<file path="src/rtl/hex_display_ctrl.sv">
// Seven-segment driver for DIGITS hex digits: latched value, leading-zero blanking,
// per-digit blink, and both parallel and time-multiplexed (scanned) outputs.
module hex_display_ctrl #(
  parameter int DIGITS    = 4,
  parameter int SCAN_DIV  = 50000,
  parameter int BLINK_DIV = 12500000
) (
  input  logic                  clk,
  input  logic                  rst_n,
  input  logic [4*DIGITS-1:0]   value,
  input  logic                  load,
  input  logic                  lz_en,
  input  logic [DIGITS-1:0]     blink,
  output logic [7*DIGITS-1:0]   hex_all,
  output logic [6:0]            seg_mux,
  output logic [DIGITS-1:0]     dig_en
);

  localparam int DIV_W = $clog2(SCAN_DIV);
  localparam int BLK_W = $clog2(BLINK_DIV);
  localparam int IDX_W = (DIGITS > 1) ? $clog2(DIGITS) : 1;

  logic [4*DIGITS-1:0] r_shadow;
  logic [DIV_W-1:0]    r_div_cnt;
  logic [IDX_W-1:0]    r_dig_idx;
  logic [BLK_W-1:0]    r_blink_cnt;
  logic                r_blink_phase;
  logic [7*DIGITS-1:0] r_hex_all;
  logic [6:0]          r_seg_mux;
  logic [DIGITS-1:0]   r_dig_en;

  logic [DIGITS-1:0]   w_blank;
  logic [7*DIGITS-1:0] w_hex_next;
  logic [6:0]          w_seg_next;
  logic [DIGITS-1:0]   w_dig_en_next;
  logic                w_scan_wrap;
  logic                w_blink_wrap;

  function automatic logic [6:0] seg_pattern(input logic [3:0] n);
    case (n)
      4'h0: seg_pattern = 7'h3F;
      4'h1: seg_pattern = 7'h06;
      4'h2: seg_pattern = 7'h5B;
      4'h3: seg_pattern = 7'h4F;
      4'h4: seg_pattern = 7'h66;
      4'h5: seg_pattern = 7'h6D;
      4'h6: seg_pattern = 7'h7D;
      4'h7: seg_pattern = 7'h07;
      4'h8: seg_pattern = 7'h7F;
      4'h9: seg_pattern = 7'h6F;
      4'hA: seg_pattern = 7'h77;
      4'hB: seg_pattern = 7'h7C;
      4'hC: seg_pattern = 7'h39;
      4'hD: seg_pattern = 7'h5E;
      4'hE: seg_pattern = 7'h79;
      default: seg_pattern = 7'h71;
    endcase
  endfunction

  // Walk from the top digit down so zero_run means "this nibble and all above are 0".
  always_comb begin : decode
    logic zero_run;
    zero_run   = 1'b1;
    w_blank    = '0;
    w_hex_next = '0;
    for (int i = DIGITS - 1; i >= 0; i--) begin
      zero_run   = zero_run & (r_shadow[4*i +: 4] == 4'h0);
      w_blank[i] = ((i > 0) && lz_en && zero_run) || (blink[i] && r_blink_phase);
      w_hex_next[7*i +: 7] = w_blank[i] ? 7'h7F : ~seg_pattern(r_shadow[4*i +: 4]);
    end
  end

  always_comb begin
    w_seg_next = 7'h7F;
    for (int i = 0; i < DIGITS; i++) begin
      if (r_dig_idx == IDX_W'(i)) w_seg_next = w_hex_next[7*i +: 7];
    end
    w_dig_en_next = ~(DIGITS'(1) << r_dig_idx);
  end

  assign w_scan_wrap  = (r_div_cnt == DIV_W'(SCAN_DIV - 1));
  assign w_blink_wrap = (r_blink_cnt == BLK_W'(BLINK_DIV - 1));

  always_ff @(posedge clk or negedge rst_n) begin
    if (!rst_n) begin
      r_shadow      <= '0;
      r_div_cnt     <= '0;
      r_dig_idx     <= '0;
      r_blink_cnt   <= '0;
      r_blink_phase <= 1'b0;
      r_hex_all     <= '1;
      r_seg_mux     <= 7'h7F;
      r_dig_en      <= '1;
    end else begin
      if (load) r_shadow <= value;

      if (w_scan_wrap) begin
        r_div_cnt <= '0;
        r_dig_idx <= (r_dig_idx == IDX_W'(DIGITS - 1)) ? '0 : r_dig_idx + IDX_W'(1);
      end else begin
        r_div_cnt <= r_div_cnt + DIV_W'(1);
      end

      if (w_blink_wrap) begin
        r_blink_cnt   <= '0;
        r_blink_phase <= ~r_blink_phase;
      end else begin
        r_blink_cnt <= r_blink_cnt + BLK_W'(1);
      end

      // seg_mux and dig_en share one edge so a digit never shows a neighbour's segments.
      r_hex_all <= w_hex_next;
      r_seg_mux <= w_seg_next;
      r_dig_en  <= w_dig_en_next;
    end
  end

  assign hex_all = r_hex_all;
  assign seg_mux = r_seg_mux;
  assign dig_en  = r_dig_en;

endmodule

</file>
<file path="config.mk">
export PLATFORM = asap7
export DESIGN_NAME = hex_display_ctrl
export DESIGN_NICKNAME = d
export VERILOG_FILES = /design/src/rtl/hex_display_ctrl.sv
export SDC_FILE = /design/constraint.sdc
export NUM_CORES = 1
export LEC_CHECK = 0
export BUFFER_PORTS_ARGS = -buffer_cell BUFx2_ASAP7_75t_R
export CORE_ASPECT_RATIO = 1.1
export CORE_MARGIN = 1
export CORE_UTILIZATION = 45
export CORNER = BC
export CTS_CLUSTER_DIAMETER = 8
export DETAILED_ROUTE_END_ITERATION = 8
export GPL_ROUTABILITY_DRIVEN = 0
export PLACE_DENSITY = 0.75
export SYNTH_ARGS = -nofsm -noshare
export SYNTH_HDL_FRONTEND = slang
export SYNTH_SLANG_ARGS = --single-unit
</file>
<file path="constraint.sdc">
# times in ps, capacitances in fF
create_clock -name clk -period 220 [get_ports clk]
set_input_delay 22 -clock clk [delete_from_list [all_inputs] [get_ports clk]]
set_output_delay 22 -clock clk [all_outputs]
set_load 2 [all_outputs]
</file>
==> results of run 1 <==
-- routing by layer --
layer | GRT usage | up-vias | share of wire
M3 | 0.170 | 288 | 0.54
M7 | 0 | - | 0
M4 | 0.0264 | 47 | 0.088
M1 | - | 2011 | -
M6 | 0 | 0 | 0
M2 | 0.176 | 2796 | 0.35
M5 | 0.0186 | 0 | 0.021
-- kinds of logic (layout without fill, tap and decap cells) --
group	Yosys count	after routing
AO/OA/AOI/OAI	104	104
XOR/XNOR	29	29
adder cells (fa/ha/maj)	4	4
buffers and inverters	101	235
flip-flops	98	98
other	1	98
AND/OR/NAND/NOR	157	157
-- cells in the mapped netlist --
cell type    instances  share of area
AND5x1               1         0.0016
NOR2x1              30          0.035
AOI22x1              3         0.0059
AND4x1              10          0.014
OR3x1               24          0.028
TIEHIx1              1        0.00059
AOI21x1              6         0.0094
AO22x1               4         0.0071
MAJx2                4         0.0071
AO21x1              32          0.038
OA211x2              4         0.0063
INVx1               73          0.043
AO211x2              1         0.0031
OR3x4                2         0.0035
XOR2x2              20          0.043
AO32x1               8          0.013
NOR3x1               2         0.0043
BUFx2               26          0.026
BUFx6f               1         0.0020
AND2x2              23          0.027
AOI211x1             1         0.0024
XNOR2x2              9          0.019
OAI21x1             17          0.027
OR4x1               12          0.016
OA22x2               5         0.0098
OR5x1                4         0.0063
OAI22x1              1         0.0020
NAND2x1             15          0.018
AND3x1              19          0.022
AOI221x1             2         0.0055
OR2x2               13          0.015
AO221x1              9          0.018
AND3x2               1         0.0014
AO31x2               1         0.0031
OA21x2              10          0.014
BUFx3                1         0.0012
OR3x2                1         0.0014
DFFASRHQNx1         98           0.50
-- power groups by stage --
stage | logic (mW) | registers [mW] | clock network [mW]
4_1_cts | 0.349 | 0.545 | 0.376
2_1_floorplan | 0.242 | 0.553 | 0
5_1_grt | 0.367 | 0.548 | 0.396
6_report | 0.350 | 0.545 | 0.372
3_5_place_dp | 0.335 | 0.561 | 0
3_3_place_gp | 0.331 | 0.560 | 0
-- final timing paths --
| check | start | end | slack, ps | cells past startpoint |
|---|---|---|---|---|
| worst max-delay path | r_blink_cnt[0] | r_blink_cnt[12] | 4 | 5 |
| worst min-delay path | value[11] | r_shadow[11] | 5 | 4 |
| worst max register to register | r_blink_cnt[0] | r_blink_cnt[12] | 4 | 5 |
| worst min register to register | r_div_cnt[0] | r_div_cnt[0] | 46 | 1 |
| max in group asynchronous | rst_n | r_shadow[14] | 160 | 5 |
| min in group asynchronous | rst_n | r_blink_cnt[6] | 12 | 4 |
-- per-stage QoR --
stage	hold slack (ps)	total power [mW]	cells	worst slack, ps
final	4.85	1.27	823	4.26
after detailed placement	31.7	0.896	769	-0.549
after CTS	0.815	1.27	821	0.0614
after floorplan	-3.79	0.795	591	-6.02
after global routing	0.234	1.31	823	-1.49
after global placement	31.9	0.891	769	2.26
-- worst max-delay path: stages (launching register included) --
cell	delay, ps
DFFASRHQNx1	45
OR5x1	37
OR5x2	49
OR3x2	32
XOR2x2	25
AND2x2	14
-- sequential cells by signal, indices dropped and copies added, names as in the netlist --
| register | flops |
|---|---|
| hex_all | 28 |
| r_blink_cnt | 24 |
| r_div_cnt | 16 |
| r_shadow | 16 |
| seg_mux | 7 |
| dig_en | 4 |
| r_dig_idx | 2 |
| r_blink_phase | 1 |
-- repair_timing --
item                       in CTS  in global routing
pin swaps                       0                  5
hold endpoints to repair       33                 11
gates resized for setup         1                  0
setup endpoints to repair       5                  6
setup buffers                   0                  1
hold buffers                   36                  1
-- final cells by class --
type                    instances  area share
clock buffers                  10      0.0107
clock inverters                 6      0.0108
inverters                      73      0.0344
multi-input cells             294       0.342
flip-flops and latches         98       0.401
well taps                      98      0.0308
tie cells                      98      0.0462
repair buffers                146       0.124
==> flow_summary.ini, run 1 <==
[power_and_ir_drop]
p_comb_frac = 0.276
swShare = 0.361
p_int_mw = 0.810
p_sw_mw = 0.457
p_seq_frac = 0.430
ir_drop_mv = 4.04
power.density_nw_per_um2 = 13700
leakage_nw = 45.6
clock_power_share = 0.294

[timing]
setup_viol = 0
finClkSkew_ps = 3.85
slew_headroom = 0.671
finalMaxSlewViolations = 0
post-route-period-util = 0.981
fin_tns_setup_ps = 0
fin_crit_ps = 216
hold_viol = 0
worst_pin_slew_ps = 105
max_freq_mhz = 4640
grt_setup_unrepaired = yes

[cts]
path_clk_slew_ps = 22
cts_made_buffers = 9
clk_path_buf_depth = 2
htree_levels = 3
cts_tree = done
ctsRootBufferMaster = BUFx4
cts.sinks = 98
clock_latency_ps = 51

[route]
via_count = 5142
drt-total-wl_um = 1380
firstDrtPassIters = 3
wl_per_cell_um = 1.68
drc = 0
drt-m2-wl_um = 479
dr_wl_m4_um = 122
drt-initial-drc-count = 157
final_antenna_net_count = 0
vias_per_cell = 6.25
wl_m3_um = 751

[yosys]
ys_warn_count = 1
synth_area_per_cell_um2 = 0.150
yosys.area_share.simple = 0.195
syn_area_um2 = 74.3
synth_seq_cells = 98
synth_comb_area_leader = simple AND/OR/NAND/NOR gates
synth_compound_area_frac = 0.163
syn_inst = 494
ys_seq_area_frac = 0.500
synth_xor_area_frac = 0.0626
synth_cell_type_count = 38
synthAdderAreaFrac = 0.00707

[worst_setup_path]
crit_fanout = 7
crit_type = reg -> reg
critPathLaunchType = flip-flop
endpoint_kind = flip-flop
required_ps = 257
critPathArrivalTime_ps = 253

[global_routing]
grt_pass1_vias = 4854
grt.overflow.total = 0
grt_pass1_wl_um = 2280
grt_max_degree = 33
grt_util_all_layers = 0.0803

[layout]
n_antenna_cell = 0
final_cell_mix = 100 x BUFx2, 98 x DFFASRHQNx1, 98 x TIEHIx1, 73 x INVx1, 44 x BUFx3
mostFrequentLayoutCell = BUFx2
nets = 744
final_core_util = 0.574
n_fill_cell = 779
area_growth_pct = 24.9
seq_area_um2 = 37.1
drive_gt1_frac = 0.354
final_design_area_no_fill_um2 = 92.7
multi_input_area_um2 = 31.8

[placed_design]
dp_hpwl_um = 1070
io_buffers = 62
placed_area_um2 = 87.9

[floorplan]
ios = 63
start_util = 0.460
die_h_um = 15.5
rows = 49
die_area_um2 = 220
die_w_um = 14.2
core_region_area_um2 = 161

[outcome]
status = finished, final reports clean

[hold_path]
min_path_type = in -> reg

[job]
drv_cap = 0
No activity file was read; power rests on OpenSTA's default activity.
==> inputs of run 2 (changes only) <==
==> constraint.sdc (replaced) <==
# times in ps, capacitances in fF
create_clock -name clk -period 220 [get_ports clk]
set_input_delay 11 -clock clk [delete_from_list [all_inputs] [get_ports clk]]
set_output_delay 11 -clock clk [all_outputs]
set_load 2 [all_outputs]
==> flow_summary.ini, run 2 (synthesis results as in run 1) <==
[worst_setup_path]
crit_top_cell = OR5x1
cpPeakStageDelay_ps = 50
required_ps = 256
crit_fanout = 8
worstPathCellList = OR5x1, OR5x2, OR5x1, OAI21x1, AND3x2
critPathLaunchType = flip-flop
endpoint_kind = flip-flop
critPathSlowestCell = OR5x2
critPathArrivalTime_ps = 254
crit_type = reg -> reg

[layout]
n_fill_cell = 826
final_cell_mix = 122 x BUFx2, 98 x DFFASRHQNx1, 98 x TIEHIx1, 73 x INVx1, 44 x BUFx3
multi_input_area_um2 = 31.8
nets = 766
seq_area_um2 = 37.1
n_antenna_cell = 0
drive_gt1_frac = 0.373
mostFrequentLayoutCell = BUFx2
area_growth_pct = 27.1
largest_reg_flops = 28

[route]
vias_per_cell = 6.25
wl_per_cell_um = 1.66
drt-initial-drc-count = 150
drc = 0
via_count = 5285
final_antenna_net_count = 0
firstDrtPassIters = 4
drt-total-wl_um = 1410
drt-m2-wl_um = 479
wl_m3_um = 773
dr_wl_m4_um = 119

[power_and_ir_drop]
leakage_nw = 46.5
p_total_mw = 1.28
power.density_nw_per_um2 = 13600
ir_drop_mv = 3.98

[cts]
cts_tree = done
ctsRootBufferMaster = BUFx4
clk_path_buf_depth = 2
path_clk_slew_ps = 22
cts.sinks = 98
clock_latency_ps = 50
cts_made_buffers = 9
htree_levels = 3

[floorplan]
die_h_um = 15.5
rows = 49
die_w_um = 14.2
die_area_um2 = 220
start_util = 0.460
core_region_area_um2 = 161
ios = 63

[placed_design]
dp_hpwl_um = 1070
io_buffers = 62

[outcome]
status = finished, final reports clean

[timing]
worst_pin_slew_ps = 107
finClkSkew_ps = 3.89
max_freq_mhz = 4600
hold_viol = 0
fin_crit_ps = 218
setup_viol = 0
finalMaxSlewViolations = 0
grt_setup_unrepaired = yes
post-route-period-util = 0.989
holdWs_ps = 4.05
slew_headroom = 0.666

[global_routing]
grt_util_all_layers = 0.0812
grt.overflow.total = 0
grt_max_degree = 33
grt_pass1_wl_um = 2330
grt_pass1_vias = 5033

[job]
drv_cap = 0

[hold_path]
min_path_type = in -> reg
==> run 2: changes by cell type in the layout (fill, tap and decap cells not counted) <==
cell          before  now
BUFx2            100  122
INVx4              1    4
INVx5              2    0
CKINVDCx5p33       2    1
CKINVDCx6p67       0    1
INVx3              1    0
==> run 2: worst paths after layout <==
check / slack [ps] / depth (start not counted) / start / end
worst min register to register: 46 / 1 / r_blink_cnt[0] / r_blink_cnt[0]
worst max register to register: 2 / 5 / r_blink_cnt[2] / r_blink_cnt[15]
worst max-delay path: 2 / 5 / r_blink_cnt[2] / r_blink_cnt[15]
worst min-delay path: 4 / 3 / blink[1] / hex_all[12]
min in group asynchronous: 8 / 5 / rst_n / dig_en[2]
max in group asynchronous: 154 / 5 / rst_n / hex_all[18]
==> run 2: routing by layer <==
layer  part of all wire  global-route usage  vias to the layer above
M1                    -                   -                     2055
M2                 0.34               0.178                     2933
M3                 0.55               0.174                      256
M4                0.085              0.0242                       41
M5                0.023              0.0193                        0
M6                    0                   0                        0
M7                    0                   0                        -
==> run 2: final cells by class <==
type	instances	share of cell area
Tap cell	98	0.0303
Multi-Input combinational cell	294	0.337
Inverter	73	0.0338
Clock inverter	6	0.0108
Sequential cell	98	0.394
Timing Repair Buffer	168	0.139
Clock buffer	10	0.0105
Tie cell	98	0.0454
==> run 2: critical path, delay by kind of cell, from the launching register on <==
kind | cells | cell delay, ps
AOI/OAI and AO/OA | 1 | 12
DFF | 1 | 45
and+or+nand+nor | 4 | 147
==> run 2: power breakdown <==
group / switching [mW] / leakage, nW / total (mW) / internal (mW)
sequential: 0.0223 / 10.8 / 0.545 / 0.523
clock: 0.246 / 1.20 / 0.372 / 0.126
combinational: 0.193 / 34.6 / 0.364 / 0.171
total: 0.461 / 46.5 / 1.28 / 0.820
==> run 2: timing repair <==
item	4_1_cts	5_1_grt
gates resized for setup	1	0
pin swaps	0	3
hold endpoints to repair	53	1
hold buffers	58	1
setup endpoints to repair	5	5
setup buffers	0	1
==> run 2: metrics by stage <==
stage	setup slack (ps)	TNS (ps)	util	cells	instance area [µm²]
final	2.42	0	0.584	845	94.4
after global routing	-1.52	-2.77	0.584	845	94.4
after CTS	1.02	0	0.583	843	94.2
after detailed placement	0.175	0	0.545	769	87.9
after global placement	2.33	0	0.545	769	87.9
after floorplan	-6.02	-21.3	-	591	78.5
==> inputs of run 3 (changes only) <==
--- a/config.mk
+++ b/config.mk
@@ -14,6 +14,7 @@
 export DETAILED_ROUTE_END_ITERATION = 8
 export GPL_ROUTABILITY_DRIVEN = 0
 export PLACE_DENSITY = 0.75
+export SETUP_SLACK_MARGIN = 10.0
 export SYNTH_ARGS = -nofsm -noshare
 export SYNTH_HDL_FRONTEND = slang
 export SYNTH_SLANG_ARGS = --single-unit
==> flow_summary.ini, run 3 (synthesis results as in run 1) <==
[floorplan]
die_h_um = 15.5
die_w_um = 14.2
ios = 63
start_util = 0.460
core_region_area_um2 = 161
die_area_um2 = 220
rows = 49

[timing]
finalMaxSlewViolations = 0
setup_viol = 0
worst_pin_slew_ps = 105
grt_setup_unrepaired = yes
slew_headroom = 0.673
max_freq_mhz = 4610
hold_viol = 0
finClkSkew_ps = 4.00
fin_crit_ps = 217
post-route-period-util = 0.986
worst_slack_ps = 3.06

[worst_setup_path]
required_ps = 256
crit_type = reg -> reg
critPathArrivalTime_ps = 253
endpoint_kind = flip-flop
critPathLaunchType = flip-flop
crit_fanout = 5

[layout]
final_cell_mix = 122 x BUFx2, 98 x DFFASRHQNx1, 98 x TIEHIx1, 73 x INVx1, 49 x BUFx3
final_design_area_no_fill_um2 = 94.5
n_antenna_cell = 0
mostFrequentLayoutCell = BUFx2
drive_gt1_frac = 0.377
largest_reg_flops = 28
n_fill_cell = 815
area_growth_pct = 27.2
nets = 771

[route]
firstDrtPassIters = 3
drt-total-wl_um = 1410
wl_per_cell_um = 1.66
final_antenna_net_count = 0
wl_m3_um = 749
dr_wl_m4_um = 128
via_count = 5365
drc = 0
drt-initial-drc-count = 197
drt-m2-wl_um = 476
vias_per_cell = 6.32

[outcome]
status = finished, final reports clean

[power_and_ir_drop]
p_comb_frac = 0.280
leakage_nw = 47.5
clock_power_share = 0.300
p_total_mw = 1.30
power.density_nw_per_um2 = 13800
p_sw_mw = 0.441
swShare = 0.339
p_seq_frac = 0.420
p_int_mw = 0.859
ir_drop_mv = 5.01

[global_routing]
grt_pass1_wl_um = 2320
grt_pass1_vias = 5006
grt.overflow.total = 0
grt_max_degree = 33
grt_util_all_layers = 0.0808

[cts]
path_clk_slew_ps = 22
ctsRootBufferMaster = BUFx4
clock_latency_ps = 50
clk_path_buf_depth = 2
cts_tree = done
cts_made_buffers = 9
htree_levels = 3
cts.sinks = 98

[job]
drv_cap = 0

[placed_design]
io_buffers = 62
placed_area_um2 = 88.1
dp_hpwl_um = 1060
pre_cts_ws_ps = 5.05

[hold_path]
min_path_type = in -> async
## run 3: worst max-delay path, cell delays in order (launching register included)
cell,delay [ps]
DFFASRHQNx1,45
OR5x1,37
OR5x1,39
BUFx6f,17
OR3x1,26
XOR2x2,26
AND2x2,14
## run 3: final timing paths
check,slack [ps],startpoint,cells after the start,endpoint
max,3,r_blink_cnt[4],6,r_blink_cnt[20]
min,3,rst_n,4,r_shadow[14]
max reg2reg,3,r_blink_cnt[4],6,r_blink_cnt[20]
min reg2reg,46,r_blink_cnt[0],1,r_blink_cnt[0]
max in group asynchronous,162,rst_n,4,hex_all[24]
min in group clk,4,blink[2],4,hex_all[20]
## run 3: metal layers
| layer | vias up | GRT usage | share of wire |
|---|---|---|---|
| M3 | 305 | 0.165 | 0.53 |
| M6 | 0 | 0 | 0 |
| M1 | 2064 | - | - |
| M7 | - | 0 | 0 |
| M5 | 0 | 0.0287 | 0.038 |
| M2 | 2944 | 0.179 | 0.34 |
| M4 | 52 | 0.0238 | 0.091 |
## run 3: what timing repair did
action                                  in CTS  in global routing
resized for setup                            0                  1
setup buffers                                1                  3
endpoints found under the setup margin       6                 11
pin swaps                                    5                  3
endpoints found under the hold margin       45                  2
cloned                                       1                  0
hold buffers                                56                  2
## run 3: per-stage QoR
step	hold slack (ps)	std cells	TNS (ps)	utilization
2_1_floorplan	-14.8	591	-21.3	-
3_3_place_gp	24.8	771	0	0.546
3_5_place_dp	25.0	771	0	0.546
4_1_cts	0.0315	844	0	0.582
5_1_grt	0.971	849	-1.35	0.585
6_report	2.78	849	0	0.585
## run 3: power groups by stage
stage          sequential, mW  clock [mW]  combinational, mW
5_1_grt                 0.548       0.410              0.382
2_1_floorplan           0.553           0              0.242
3_3_place_gp            0.560           0              0.332
6_report                0.546       0.390              0.364
3_5_place_dp            0.561           0              0.336
4_1_cts                 0.546       0.392              0.363
## run 3: layout make-up
cell class / instances / area, µm² / share of cell area
flip-flops and latches: 98 / 37.1 / 0.393
tie cells: 98 / 4.29 / 0.0454
clock buffers: 12 / 1.40 / 0.0148
clock inverters: 3 / 0.277 / 0.00293
inverters: 73 / 3.19 / 0.0338
repair buffers: 173 / 13.5 / 0.143
well taps: 98 / 2.86 / 0.0303
multi-input cells: 294 / 31.8 / 0.336
